==> config.mk <==
export PLATFORM = asap7
export DESIGN_NAME = ft600_tx_framer
export DESIGN_NICKNAME = d
export VERILOG_FILES = /design/src/rtl/ft600_pkg.sv /design/src/rtl/ft600_crc16_step.sv /design/src/rtl/ft600_tx_framer.sv
export SDC_FILE = /design/constraint.sdc
export NUM_CORES = 1
export LEC_CHECK = 0
export BUFFER_PORTS_ARGS = -buffer_cell BUFx3_ASAP7_75t_R
export CAP_MARGIN = 20
export CELL_PAD_IN_SITES_DETAIL_PLACEMENT = 0
export CELL_PAD_IN_SITES_GLOBAL_PLACEMENT = 1
export CORE_MARGIN = 2.5
export CORE_UTILIZATION = 50
export CORNER = BC
export CTS_BUF_LIST = BUFx4_ASAP7_75t_R BUFx8_ASAP7_75t_R BUFx16f_ASAP7_75t_R
export DETAILED_ROUTE_END_ITERATION = 8
export PLACE_DENSITY_LB_ADDON = 0.1
export SETUP_SLACK_MARGIN = 30.0
export SLEW_MARGIN = 20
export SYNTH_ARGS = -nofsm -noshare
export SYNTH_HDL_FRONTEND = slang
export SYNTH_SLANG_ARGS = --single-unit
==> constraint.sdc <==
# times in ps, capacitances in fF
create_clock -name clk_i -period 572 [get_ports clk_i]
set_input_delay 28.6 -clock clk_i [delete_from_list [all_inputs] [get_ports clk_i]]
set_output_delay 28.6 -clock clk_i [all_outputs]
set_load 3 [all_outputs]
==> src/rtl/ft600_pkg.sv <==
// Shared definitions for the ft600 TX framer: FSM encoding, default SYNC word, CRC-16 constants.
package ft600_pkg;

  typedef enum logic [2:0] {
    StIdle,
    StSync,
    StHdr,
    StPayload,
    StTrailer
  } ft600_state_e;

  localparam logic [15:0] SYNC_WORD_DEFAULT = 16'hA55A;
  localparam logic [15:0] CRC16_POLY        = 16'h1021;
  localparam logic [15:0] CRC16_INIT        = 16'hFFFF;

endpackage

==> src/rtl/ft600_crc16_step.sv <==
// One-word CRC-16/CCITT update: folds a 16-bit word into the running CRC, MSB first.
module ft600_crc16_step
  import ft600_pkg::*;
(
  input  logic [15:0] crc_i,
  input  logic [15:0] data_i,
  output logic [15:0] crc_o
);

  always_comb begin
    logic [15:0] c;
    c = crc_i;
    for (int i = 15; i >= 0; i--) begin
      if (c[15] ^ data_i[i]) begin
        c = {c[14:0], 1'b0} ^ CRC16_POLY;
      end else begin
        c = {c[14:0], 1'b0};
      end
    end
    crc_o = c;
  end

endmodule

==> src/rtl/ft600_tx_framer.sv <==
// Wraps a 16-bit sample stream into SYNC/header/payload/trailer frames for the ft600 TX FIFO.
// Define FT600_TX_FRAMER_CRC_EN for a CRC-16/CCITT-FALSE trailer instead of the additive checksum.
module ft600_tx_framer
  import ft600_pkg::*;
#(
  parameter int unsigned PAYLOAD_LEN = 8,
  parameter logic [15:0] SYNC_WORD   = SYNC_WORD_DEFAULT
) (
  input  logic        clk_i,
  input  logic        rst_ni,
  input  logic        in_valid_i,
  input  logic [15:0] in_data_i,
  output logic        in_ready_o,
  output logic        tx_en_o,
  output logic [15:0] tx_in_o,
  input  logic        tx_full_i,
  output logic        frame_busy_o,
  output logic [7:0]  seq_o
);

  localparam logic [7:0] LenByte = 8'(PAYLOAD_LEN);
  localparam logic [7:0] LastIdx = 8'(PAYLOAD_LEN - 1);

  ft600_state_e state_q;
  logic [7:0]   seq_q;
  logic [7:0]   cnt_q;
  logic [15:0]  chk_q;
  logic [15:0]  chk_upd;
  logic [15:0]  chk_init;

`ifdef FT600_TX_FRAMER_CRC_EN
  assign chk_init = CRC16_INIT;

  ft600_crc16_step u_crc16_step (
    .crc_i  (chk_q),
    .data_i (in_data_i),
    .crc_o  (chk_upd)
  );
`else
  assign chk_init = 16'h0000;
  assign chk_upd  = chk_q + in_data_i;
`endif

  // Outputs decode from the registered state; tx_en is gated by tx_full in the same cycle.
  always_comb begin
    tx_en_o    = 1'b0;
    in_ready_o = 1'b0;
    tx_in_o    = 16'h0000;
    unique case (state_q)
      StSync: begin
        tx_in_o = SYNC_WORD;
        tx_en_o = ~tx_full_i;
      end
      StHdr: begin
        tx_in_o = {seq_q, LenByte};
        tx_en_o = ~tx_full_i;
      end
      StPayload: begin
        tx_in_o    = in_data_i;
        in_ready_o = ~tx_full_i;
        tx_en_o    = in_valid_i & ~tx_full_i;
      end
      StTrailer: begin
        tx_in_o = chk_q;
        tx_en_o = ~tx_full_i;
      end
      default: ;
    endcase
  end

  assign frame_busy_o = (state_q != StIdle);
  assign seq_o        = seq_q;

  always_ff @(posedge clk_i or negedge rst_ni) begin
    if (!rst_ni) begin
      state_q <= StIdle;
      seq_q   <= 8'd0;
      cnt_q   <= 8'd0;
      chk_q   <= 16'h0000;
    end else begin
      unique case (state_q)
        StIdle: begin
          if (in_valid_i) state_q <= StSync;
        end
        StSync: begin
          if (tx_en_o) state_q <= StHdr;
        end
        StHdr: begin
          if (tx_en_o) begin
            state_q <= StPayload;
            cnt_q   <= 8'd0;
            chk_q   <= chk_init;
          end
        end
        StPayload: begin
          // In this state tx_en coincides exactly with an input transfer.
          if (tx_en_o) begin
            cnt_q <= cnt_q + 8'd1;
            chk_q <= chk_upd;
            if (cnt_q == LastIdx) state_q <= StTrailer;
          end
        end
        StTrailer: begin
          if (tx_en_o) begin
            state_q <= StIdle;
            seq_q   <= seq_q + 8'd1;
          end
        end
        default: state_q <= StIdle;
      endcase
    end
  end

endmodule

==> impl_results.md, run 1 <==
- Status: complete, no violations
- Port buffer count: 46
- Number of global-route vias before repair: 3418
- Unique masters post-synth: 37
- Max VDD drop: 3010 uV
- Multi-input logic area: 29.7 sq um
- H-Tree Depth: 2
- Max Fclk: 2.85 GHz
- Final Slew Violations: 0
- Unrepaired setup endpoints after global routing: no
- Die ar.: 215 sq um
- Register Area: 13.3 sq um
- Vias: 3684
- Max FO, Critical Path: 29
- Critical R2R Capture: seq_o[7]
- Clk sink count: 35
- Syn Inst Count: 368
- Final-report setup violation count: 0
- CP required: 602 ps
- Filler cells: 548
- Setup WS post-layout: 221 ps
- CTS tree: done
- Die height: 14.7 um
- Yosys top cell area share: 0.284
- Min cycle time layout: 351 ps
- Syn avg cell area: 0.127 sq um
- Sequential area share after synthesis: 0.284
- Clock Path Buffers: 2
- #FFs+latches synth: 35
- Final ANT Viol Nets: 0
- Post-CTS Resized: 0
- Clock Latency Late Sink: 42 ps
- GPL Wtd Cong: 0.574
- Lkg Pwr: 29.1 nW
- Tcrit/Tclk final: 0.614
- Synth area leaders: DFFASRHQNx1 (28%), XNOR2x2 (7.9%), OAI21x1 (7.5%), AO21x1 (4.7%), NAND2x1 (4.5%)
- Setup tns final: 0 ps
- Fraction of layout instances using a drive strength above 1: 0.338
- Core area: 90.8 sq um
- Ys async rst share: 1.00
- Gr ovfl total: 0
- Detail-routed via count per cell: 7.30
- Slew headroom: 0.641
- Worst reg2reg path depth: 9
- Post-route DRC: 0
- Worst slack, placed: 227 ps
- Crit path capture type: flip-flop
- CP Launch Type: flip-flop
- Initial DRT Pass Iterations: 4
- Row Count: 35
- Dpl hpwl: 875 um
- Num CTS Buffers: 5
- Tightest Pin Transition: 115 ps
- Nets: 455
- Crit path DAT: 381 ps
- Max_cap viols: 0
- Tot GR Track Use: 0.0629
- Min-delay worst type: in -> async
- Largest net degree at the start of global routing: 36
- M4 routed WL: 108 um
- Drt first-iter violations: 120
- Root Driver: BUFx4
- Wirelength, routed: 1130 um
- Cell Area, Synth: 46.7 sq um
- Drt wl/cell: 2.23 um
- Synthesis Warnings: 1
- Antenna cells: 0
- Hold Vio Cnt, Final: 0
- Most area-hungry cell type in the Yosys netlist: DFFASRHQNx1
- Area Overhead vs Synth: 14.2%
- Setup CP Type: reg -> reg
- Commonest non-fill, non-tap cell in the layout: BUFx3
- Most used DFF post-synth: DFFASRHQNx1
- Initial core utilization: 0.514
- Power, Total: 0.720 mW
- M2 Wirelength: 424 um
- First-pass GRT wire length: 1750 um
- Die W: 14.7 um
- M3 routed WL: 555 um
- Pwr per Cell Area: 13500 nW/um^2
- IO Count: 47
- R2R setup slack: 221 ps
- Post-Route Skew: 2.92 ps
- Most frequent cells in the layout: BUFx3 (47), INVx1 (39), DFFASRHQNx1 (35), TIEHIx1 (35), OAI21x1 (30)
- Clk slew on worst S/H paths: 18 ps
- Origin of the critical flop-to-flop path: state_q[0]
==> cell usage after synthesis (2+ instances only) <==
| master | n |
|---|---|
| AOI21x1 | 7 |
| OAI21x1 | 30 |
| BUFx2 | 19 |
| DFFASRHQNx1 | 35 |
| OR3x1 | 14 |
| OR3x2 | 2 |
| MAJx2 | 7 |
| BUFx6f | 2 |
| AND3x1 | 21 |
| AO22x1 | 9 |
| OA211x2 | 7 |
| NOR2x1 | 5 |
| OAI22x1 | 8 |
| AND2x2 | 23 |
| INVx1 | 39 |
| AND4x1 | 5 |
| AO21x1 | 25 |
| AO221x1 | 3 |
| NAND2x1 | 24 |
| OA21x2 | 14 |
| OR4x1 | 5 |
| OR2x2 | 7 |
| XOR2x2 | 4 |
| XNOR2x2 | 23 |
| AOI22x1 | 3 |
| BUFx3 | 2 |
| AND5x1 | 3 |
| AO32x1 | 13 |
==> through the flow <==
stage | hold slack, ps | cell area, sq um | utilization | instances
after global placement | 40.7 | 52.5 | 0.578 | 496
after floorplan | 11.7 | 48.2 | - | 402
after global routing | 2.45 | 53.3 | 0.587 | 505
final | 1.24 | 53.3 | 0.587 | 505
after detailed placement | 41.0 | 52.5 | 0.578 | 496
after CTS | 6.13 | 53.3 | 0.587 | 505
==> where the power goes <==
part           switching (mW)  total, mW  internal [mW]
clock                  0.0342     0.0610         0.0267
combinational           0.242      0.476          0.234
sequential             0.0573      0.184          0.126
total                   0.333      0.720          0.387
==> worst max path at each step <==
stage / slack (ps) / start / endpoint
floorplan: 308 / chk_q[1] / chk_q[12]
global placement: 231 / state_q[0] / seq_o[7]
detailed placement: 227 / state_q[0] / seq_o[7]
CTS: 225 / state_q[0] / seq_o[7]
global route: 213 / state_q[0] / seq_o[7]
finish: 221 / state_q[0] / seq_o[7]
==> metal layers <==
layer  global-route usage  vias to the layer above  part of all wire
M1                      -                     1393                 -
M6                      0                        0                 0
M2                  0.143                     2003              0.38
M3                  0.129                      246              0.49
M4                 0.0172                       40             0.096
M7                      0                        -                 0
M5                 0.0147                        2             0.035
==> cell type report <==
class	instances	share of cell area
clock buffers	6	0.0115
well taps	70	0.0383
inverters	41	0.0350
tie cells	35	0.0287
repair buffers	48	0.0785
clock inverters	2	0.00273
flip-flops and latches	35	0.249
multi-input cells	268	0.557
==> critical path, cell delays in order (launching register included) <==
cell and delay (ps):
DFFASRHQNx1 41, BUFx3 39, INVx1 63, OR3x1 51, OR3x1 31, OR2x2 20, OR2x2 20, OR3x2 30
OR3x1 27, XNOR2x1 10
==> what timing repair did <==
item | 4_1_cts | 5_1_grt
setup buffers | 0 | 0
setup endpoints to repair | 0 | 0
hold buffers | 1 | 0
hold endpoints to repair | 17 | 0
==> cells by family after synthesis <==
group                      Yosys count  share of synthesized area
AOI/OAI and AO/OA                  122                      0.302
xor gates and xnor gates            28                     0.0964
adders and majority gates            8                     0.0240
buffers and inverters               64                     0.0796
DFF                                 35                      0.284
other                                1                   0.000936
and+or+nand+nor                    110                      0.213
==> sequential cells by signal, indices dropped and copies added (netlist names) <==
| register | cells |
|---|---|
| state_q | 3 |
| cnt_q | 8 |
| chk_q | 16 |
| seq_o | 8 |
Note: power is estimated with default switching activity, not from simulation.
==> run 2: changes to the inputs <==
Settings changed: CORE_UTILIZATION 50 to 47.
Clock period 572 ps to 330 ps, I/O delays scaled along.
==> impl_results.md, run 2 (synthesized netlist as in run 1, its figures left out) <==
- Initial core utilization: 0.486
- Min cycle time layout: 279 ps
- Port buffer count: 46
- CP max stage cell: DFFASRHQNx1
- Antenna cells: 0
- Detail-routed via count per cell: 7.40
- Critical R2R Capture: chk_q[10]
- Multi-input logic area: 29.7 sq um
- Row Count: 36
- Initial DRT Pass Iterations: 3
- Internal: 0.688 mW
- Drt first-iter violations: 92
- Max Fclk: 3.58 GHz
- Crit path DAT: 308 ps
- CP startpoint: chk_q[1]
- Drt wl/cell: 2.18 um
- Setup WS post-layout: 50.9 ps
- Dpl hpwl: 858 um
- IO Count: 47
- Clock Latency Late Sink: 43 ps
- Critical path endpoint: chk_q[10]
- Min-delay worst type: in -> reg
- Clock share of power: 0.092
- Clk sink count: 35
- Post-Layout Cell Count: 518
- Fraction of layout instances using a drive strength above 1: 0.354
- Gr ovfl total: 0
- Num CTS Buffers: 5
- Clock Path Buffers: 2
- Sw Ratio: 0.459
- Crit path capture type: flip-flop
- Pwr per Cell Area: 23300 nW/um^2
- Setup tns final: 0 ps
- Post-CTS Resized: 0
- Setup CP Type: reg -> reg
- Root Driver: BUFx4
- Area Overhead vs Synth: 16.6%
- Core area: 96.1 sq um
- Most frequent cells in the layout: BUFx3 (53), INVx1 (39), DFFASRHQNx1 (35), TIEHIx1 (35), OAI21x1 (30)
- CP required: 359 ps
- Number of global-route vias before repair: 3390
- Origin of the critical flop-to-flop path: chk_q[1]
- Clk slew on worst S/H paths: 19 ps
- Post-CTS Setup Repair Bufs: 0
- CP Launch Type: flip-flop
- Register Area: 13.3 sq um
- H-Tree Depth: 2
- CP max stage delay: 51 ps
- Max FFs per register: 16
- Tightest hold margin: 1.63 ps
- CTS tree: done
- Max VDD drop: 6160 uV
- Cts hold-fix bufs: 5
- Combinational fraction of design power: 0.668
- Die W: 15.0 um
- R2R setup slack: 51 ps
- Final-report setup violation count: 0
- Reg with most FFs: chk_q
- Placed insts: 505
- Nets: 466
- Sw power: 0.583 mW
- Hold Vio Cnt, Final: 0
- Part of the power in registers: 0.241
- GPL Wtd Cong: 0.567
- Vias: 3833
- Max FO, Critical Path: 5
- Tightest Pin Transition: 134 ps
- Slew headroom: 0.581
- Filler cells: 543
- Lkg Pwr: 30.1 nW
- Worst slack, placed: 54.9 ps
- Power, Total: 1.27 mW
- Tcrit/Tclk final: 0.846
- Die height: 15.0 um
- Unrepaired setup endpoints after global routing: no
- Post-route DRC: 0
- Worst reg2reg path depth: 10
- Die ar.: 224 sq um
- Wirelength, routed: 1130 um
- First-pass GRT wire length: 1780 um
- Status: complete, no violations
- Final ANT Viol Nets: 0
- Commonest non-fill, non-tap cell in the layout: BUFx3
- Final Slew Violations: 0
- Post-Route Skew: 3.18 ps
- CP Cell Sequence: INVx1, FAx1, INVx1, MAJx2, MAJx2, AO21x1, AOI21x1, XNOR2x2, AO21x1, OA21x2
- Largest net degree at the start of global routing: 36
- Max_cap viols: 0
- Tot GR Track Use: 0.0600
-- run 2: worst min path at each step --
stage / startpoint / end / slack [ps] / depth (start not counted)
global route: in_data_i[15] / chk_q[15] / 0.7 / 4
finish: in_data_i[15] / chk_q[15] / 2 / 4
floorplan: rst_ni / chk_q[0] / -0.4 / 0
global placement: rst_ni / chk_q[4] / 29 / 1
CTS: in_data_i[15] / chk_q[15] / 0.7 / 4
detailed placement: rst_ni / chk_q[4] / 29 / 1
-- run 2: area by class of cell --
class / count / share of cell area
multi-input combinational: 268 / 0.545
sequential: 35 / 0.244
timing repair buffer: 59 / 0.0945
tap: 72 / 0.0386
inverter: 41 / 0.0343
tie: 35 / 0.0281
clock buffer: 6 / 0.0126
clock inverter: 2 / 0.00321
-- run 2: power groups by stage --
stage | logic [mW] | clock network (mW) | registers [mW]
2_1_floorplan | 0.733 | 0 | 0.278
3_3_place_gp | 0.844 | 0 | 0.309
3_5_place_dp | 0.846 | 0 | 0.309
4_1_cts | 0.849 | 0.118 | 0.305
5_1_grt | 0.884 | 0.123 | 0.311
6_report | 0.849 | 0.117 | 0.306
-- run 2: worst max-delay path: cells and delay by family (launching register included) --
family | cells | cell delay [ps]
adder cells (fa/ha/maj) | 3 | 73
buffers and inverters | 2 | 31
flip-flops | 1 | 51
AO/OA/AOI/OAI | 4 | 80
XOR/XNOR | 1 | 28
-- run 2: stage by stage --
step | util | cell area (sq um)
floorplan | - | 48.2
global placement | 0.554 | 53.2
detailed placement | 0.554 | 53.2
CTS | 0.567 | 54.5
global route | 0.567 | 54.5
finish | 0.567 | 54.5
-- run 2: layer usage --
| layer | routed length, um | global-route usage |
|---|---|---|
| M2 | 432 | 0.135 |
| M3 | 556 | 0.119 |
| M4 | 97 | 0.0194 |
| M5 | 45 | 0.0176 |
| M6 | 0 | 0 |
| M7 | 0 | 0 |
==> run 3: changes to the inputs <==
Settings changed: CORE_UTILIZATION 47 to 42.
Clock period 330 ps to 255 ps, I/O delays scaled along.
==> impl_results.md, run 3 (synthesized netlist as in run 1, its figures left out) <==
- Lkg Pwr: 35.3 nW
- Worst path bufs/invs: 2
- Hold Vio Cnt, Final: 0
- Origin of the critical flop-to-flop path: chk_q[0]
- First-pass GRT wire length: 1880 um
- Sw power: 0.800 mW
- Top Layer Used: M5
- CP required: 286 ps
- Die ar.: 242 sq um
- Clk slew on worst S/H paths: 18 ps
- Max VDD drop: 9640 uV
- Reg with most FFs: chk_q
- CP Launch Type: flip-flop
- Tot GR Track Use: 0.0586
- Die height: 15.5 um
- Critical R2R Capture: chk_q[10]
- Post-Route Skew: 2.48 ps
- Slew headroom: 0.557
- Drt wl/cell: 2.11 um
- Area Overhead vs Synth: 27.1%
- Placed insts: 526
- Post-route DRC: 0
- CP max stage delay: 44 ps
- GPL Wtd Cong: 0.540
- Initial core utilization: 0.435
- Number of global-route vias before repair: 3650
- Max FO, Critical Path: 4
- Clock Latency Late Sink: 42 ps
- Final Slew Violations: 0
- Clock share of power: 0.074
- Clk sink count: 35
- Max FFs per register: 16
- Commonest non-fill, non-tap cell in the layout: BUFx3
- Fraction of layout instances using a drive strength above 1: 0.438
- Setup CP Type: reg -> reg
- Unrepaired setup endpoints after global routing: yes
- Post-Layout Cell Count: 569
- Tightest Pin Transition: 142 ps
- Part of the power in registers: 0.202
- Max_cap viols: 0
- H-Tree Depth: 2
- Initial DRT Pass Iterations: 4
- Core area: 107 sq um
- Tcrit/Tclk final: 0.993
- Gr ovfl total: 0
- Largest net degree at the start of global routing: 36
- Port buffer count: 46
- Power, Total: 1.82 mW
- Setup tns final: 0 ps
- Detail-routed via count per cell: 7.07
- M2 Wirelength: 477 um
- Register Area: 13.3 sq um
- CP Cell Sequence: INVx1, AND2x2, FAx1, INVx1, MAJx2, MAJx2, AO21x2, AOI21x1, XNOR2x2, OAI21x1, OA21x2
- IO Count: 47
- Root Driver: BUFx4
- Final-report setup violation count: 0
- Min cycle time layout: 253 ps
- M3 routed WL: 586 um
- Crit path DAT: 284 ps
- CP max stage cell: DFFASRHQNx1
- Most frequent cells in the layout: BUFx3 (91), INVx1 (37), DFFASRHQNx1 (35), TIEHIx1 (35), OAI21x1 (30)
- Die W: 15.5 um
- Pwr per Cell Area: 30600 nW/um^2
- Final ANT Viol Nets: 0
- Setup WS post-layout: 1.89 ps
- Worst slack, placed: -4.13 ps
- Row Count: 38
- Max Fclk: 3.95 GHz
- Delay-heaviest family, CP: compound AO/OA/AOI/OAI gates
- Nets: 513
- Worst reg2reg path depth: 11
- Dpl hpwl: 912 um
- Wirelength, routed: 1200 um
- Num CTS Buffers: 5
- Antenna cells: 0
- Crit path capture type: flip-flop
- Filler cells: 603
- Multi-input logic area: 30.0 sq um
- Vias: 4025
- Sw Ratio: 0.440
- Status: complete, no violations
- M4 routed WL: 86 um
- R2R setup slack: 2 ps
- Min-delay worst type: in -> async
- Clock Path Buffers: 2
- Drt first-iter violations: 115
- Internal: 1.02 mW
- CTS tree: done
- Combinational fraction of design power: 0.724
## run 3: changes by cell type in the layout (fill, tap and decap cells not counted), moves of 3 or more
cell	delta
AO21x1	-3
AO21x2	+3
BUFx3	+38
BUFx6f	+5
INVx2	+3
NAND2x1	-3
NAND2x2	+3
## run 3: what timing repair did
| item | in CTS | in global routing |
|---|---|---|
| endpoints found under the hold margin | 41 | 0 |
| gates cloned | 0 | 1 |
| setup endpoints to repair | 27 | 35 |
| pin swaps | 20 | 15 |
| setup buffers | 15 | 12 |
| hold buffers | 7 | 0 |
| gates resized for setup | 11 | 7 |
## run 3: area by class of cell
| cell class | count | area share |
|---|---|---|
| inverters | 41 | 0.0322 |
| tie cells | 35 | 0.0258 |
| clock inverters | 3 | 0.00393 |
| flip-flops and latches | 35 | 0.223 |
| repair buffers | 106 | 0.163 |
| multi-input cells | 268 | 0.506 |
| clock buffers | 5 | 0.00860 |
| well taps | 76 | 0.0373 |
## run 3: metrics by stage
stage | hold slack, ps | area (sq um) | utilization
floorplan | -4.15 | 48.4 | -
detailed placement | 20.7 | 55.0 | 0.512
CTS | 0.931 | 57.9 | 0.539
finish | 1.24 | 59.4 | 0.552
global route | 0.643 | 59.4 | 0.552
global placement | 21.9 | 55.0 | 0.512
## run 3: worst register-to-register path: cells and delay by family (launching register included)
kind | cells | stage delay [ps]
AOI/OAI and AO/OA | 4 | 68
xor gates and xnor gates | 1 | 30
adders and majority gates | 3 | 62
buffers and inverters | 2 | 21
and+or+nand+nor | 1 | 17
DFF | 1 | 44
## run 3: routing by layer
metal,vias up,GRT usage
M7,-,0
M6,0,0
M5,0,0.0167
M4,42,0.0149
M3,213,0.115
M2,2261,0.137
M1,1509,-
## run 3: how the worst max path moves through the flow
stage / from / end / slack (ps) / cells after the start
6_report: chk_q[0] / chk_q[10] / 2 / 11
5_1_grt: chk_q[0] / chk_q[12] / -5 / 12
4_1_cts: chk_q[0] / chk_q[12] / 1 / 11
3_5_place_dp: chk_q[0] / chk_q[10] / -4 / 11
3_3_place_gp: chk_q[0] / chk_q[12] / -2 / 11
2_1_floorplan: chk_q[0] / chk_q[12] / -4 / 11
## run 3: power groups by stage
stage               logic [mW]  clock network [mW]  registers (mW)
global placement          1.19                   0           0.375
detailed placement        1.19                   0           0.376
finish                    1.32               0.135           0.367
CTS                       1.25               0.136           0.371
floorplan                0.959                   0           0.361
global route              1.37               0.144           0.374
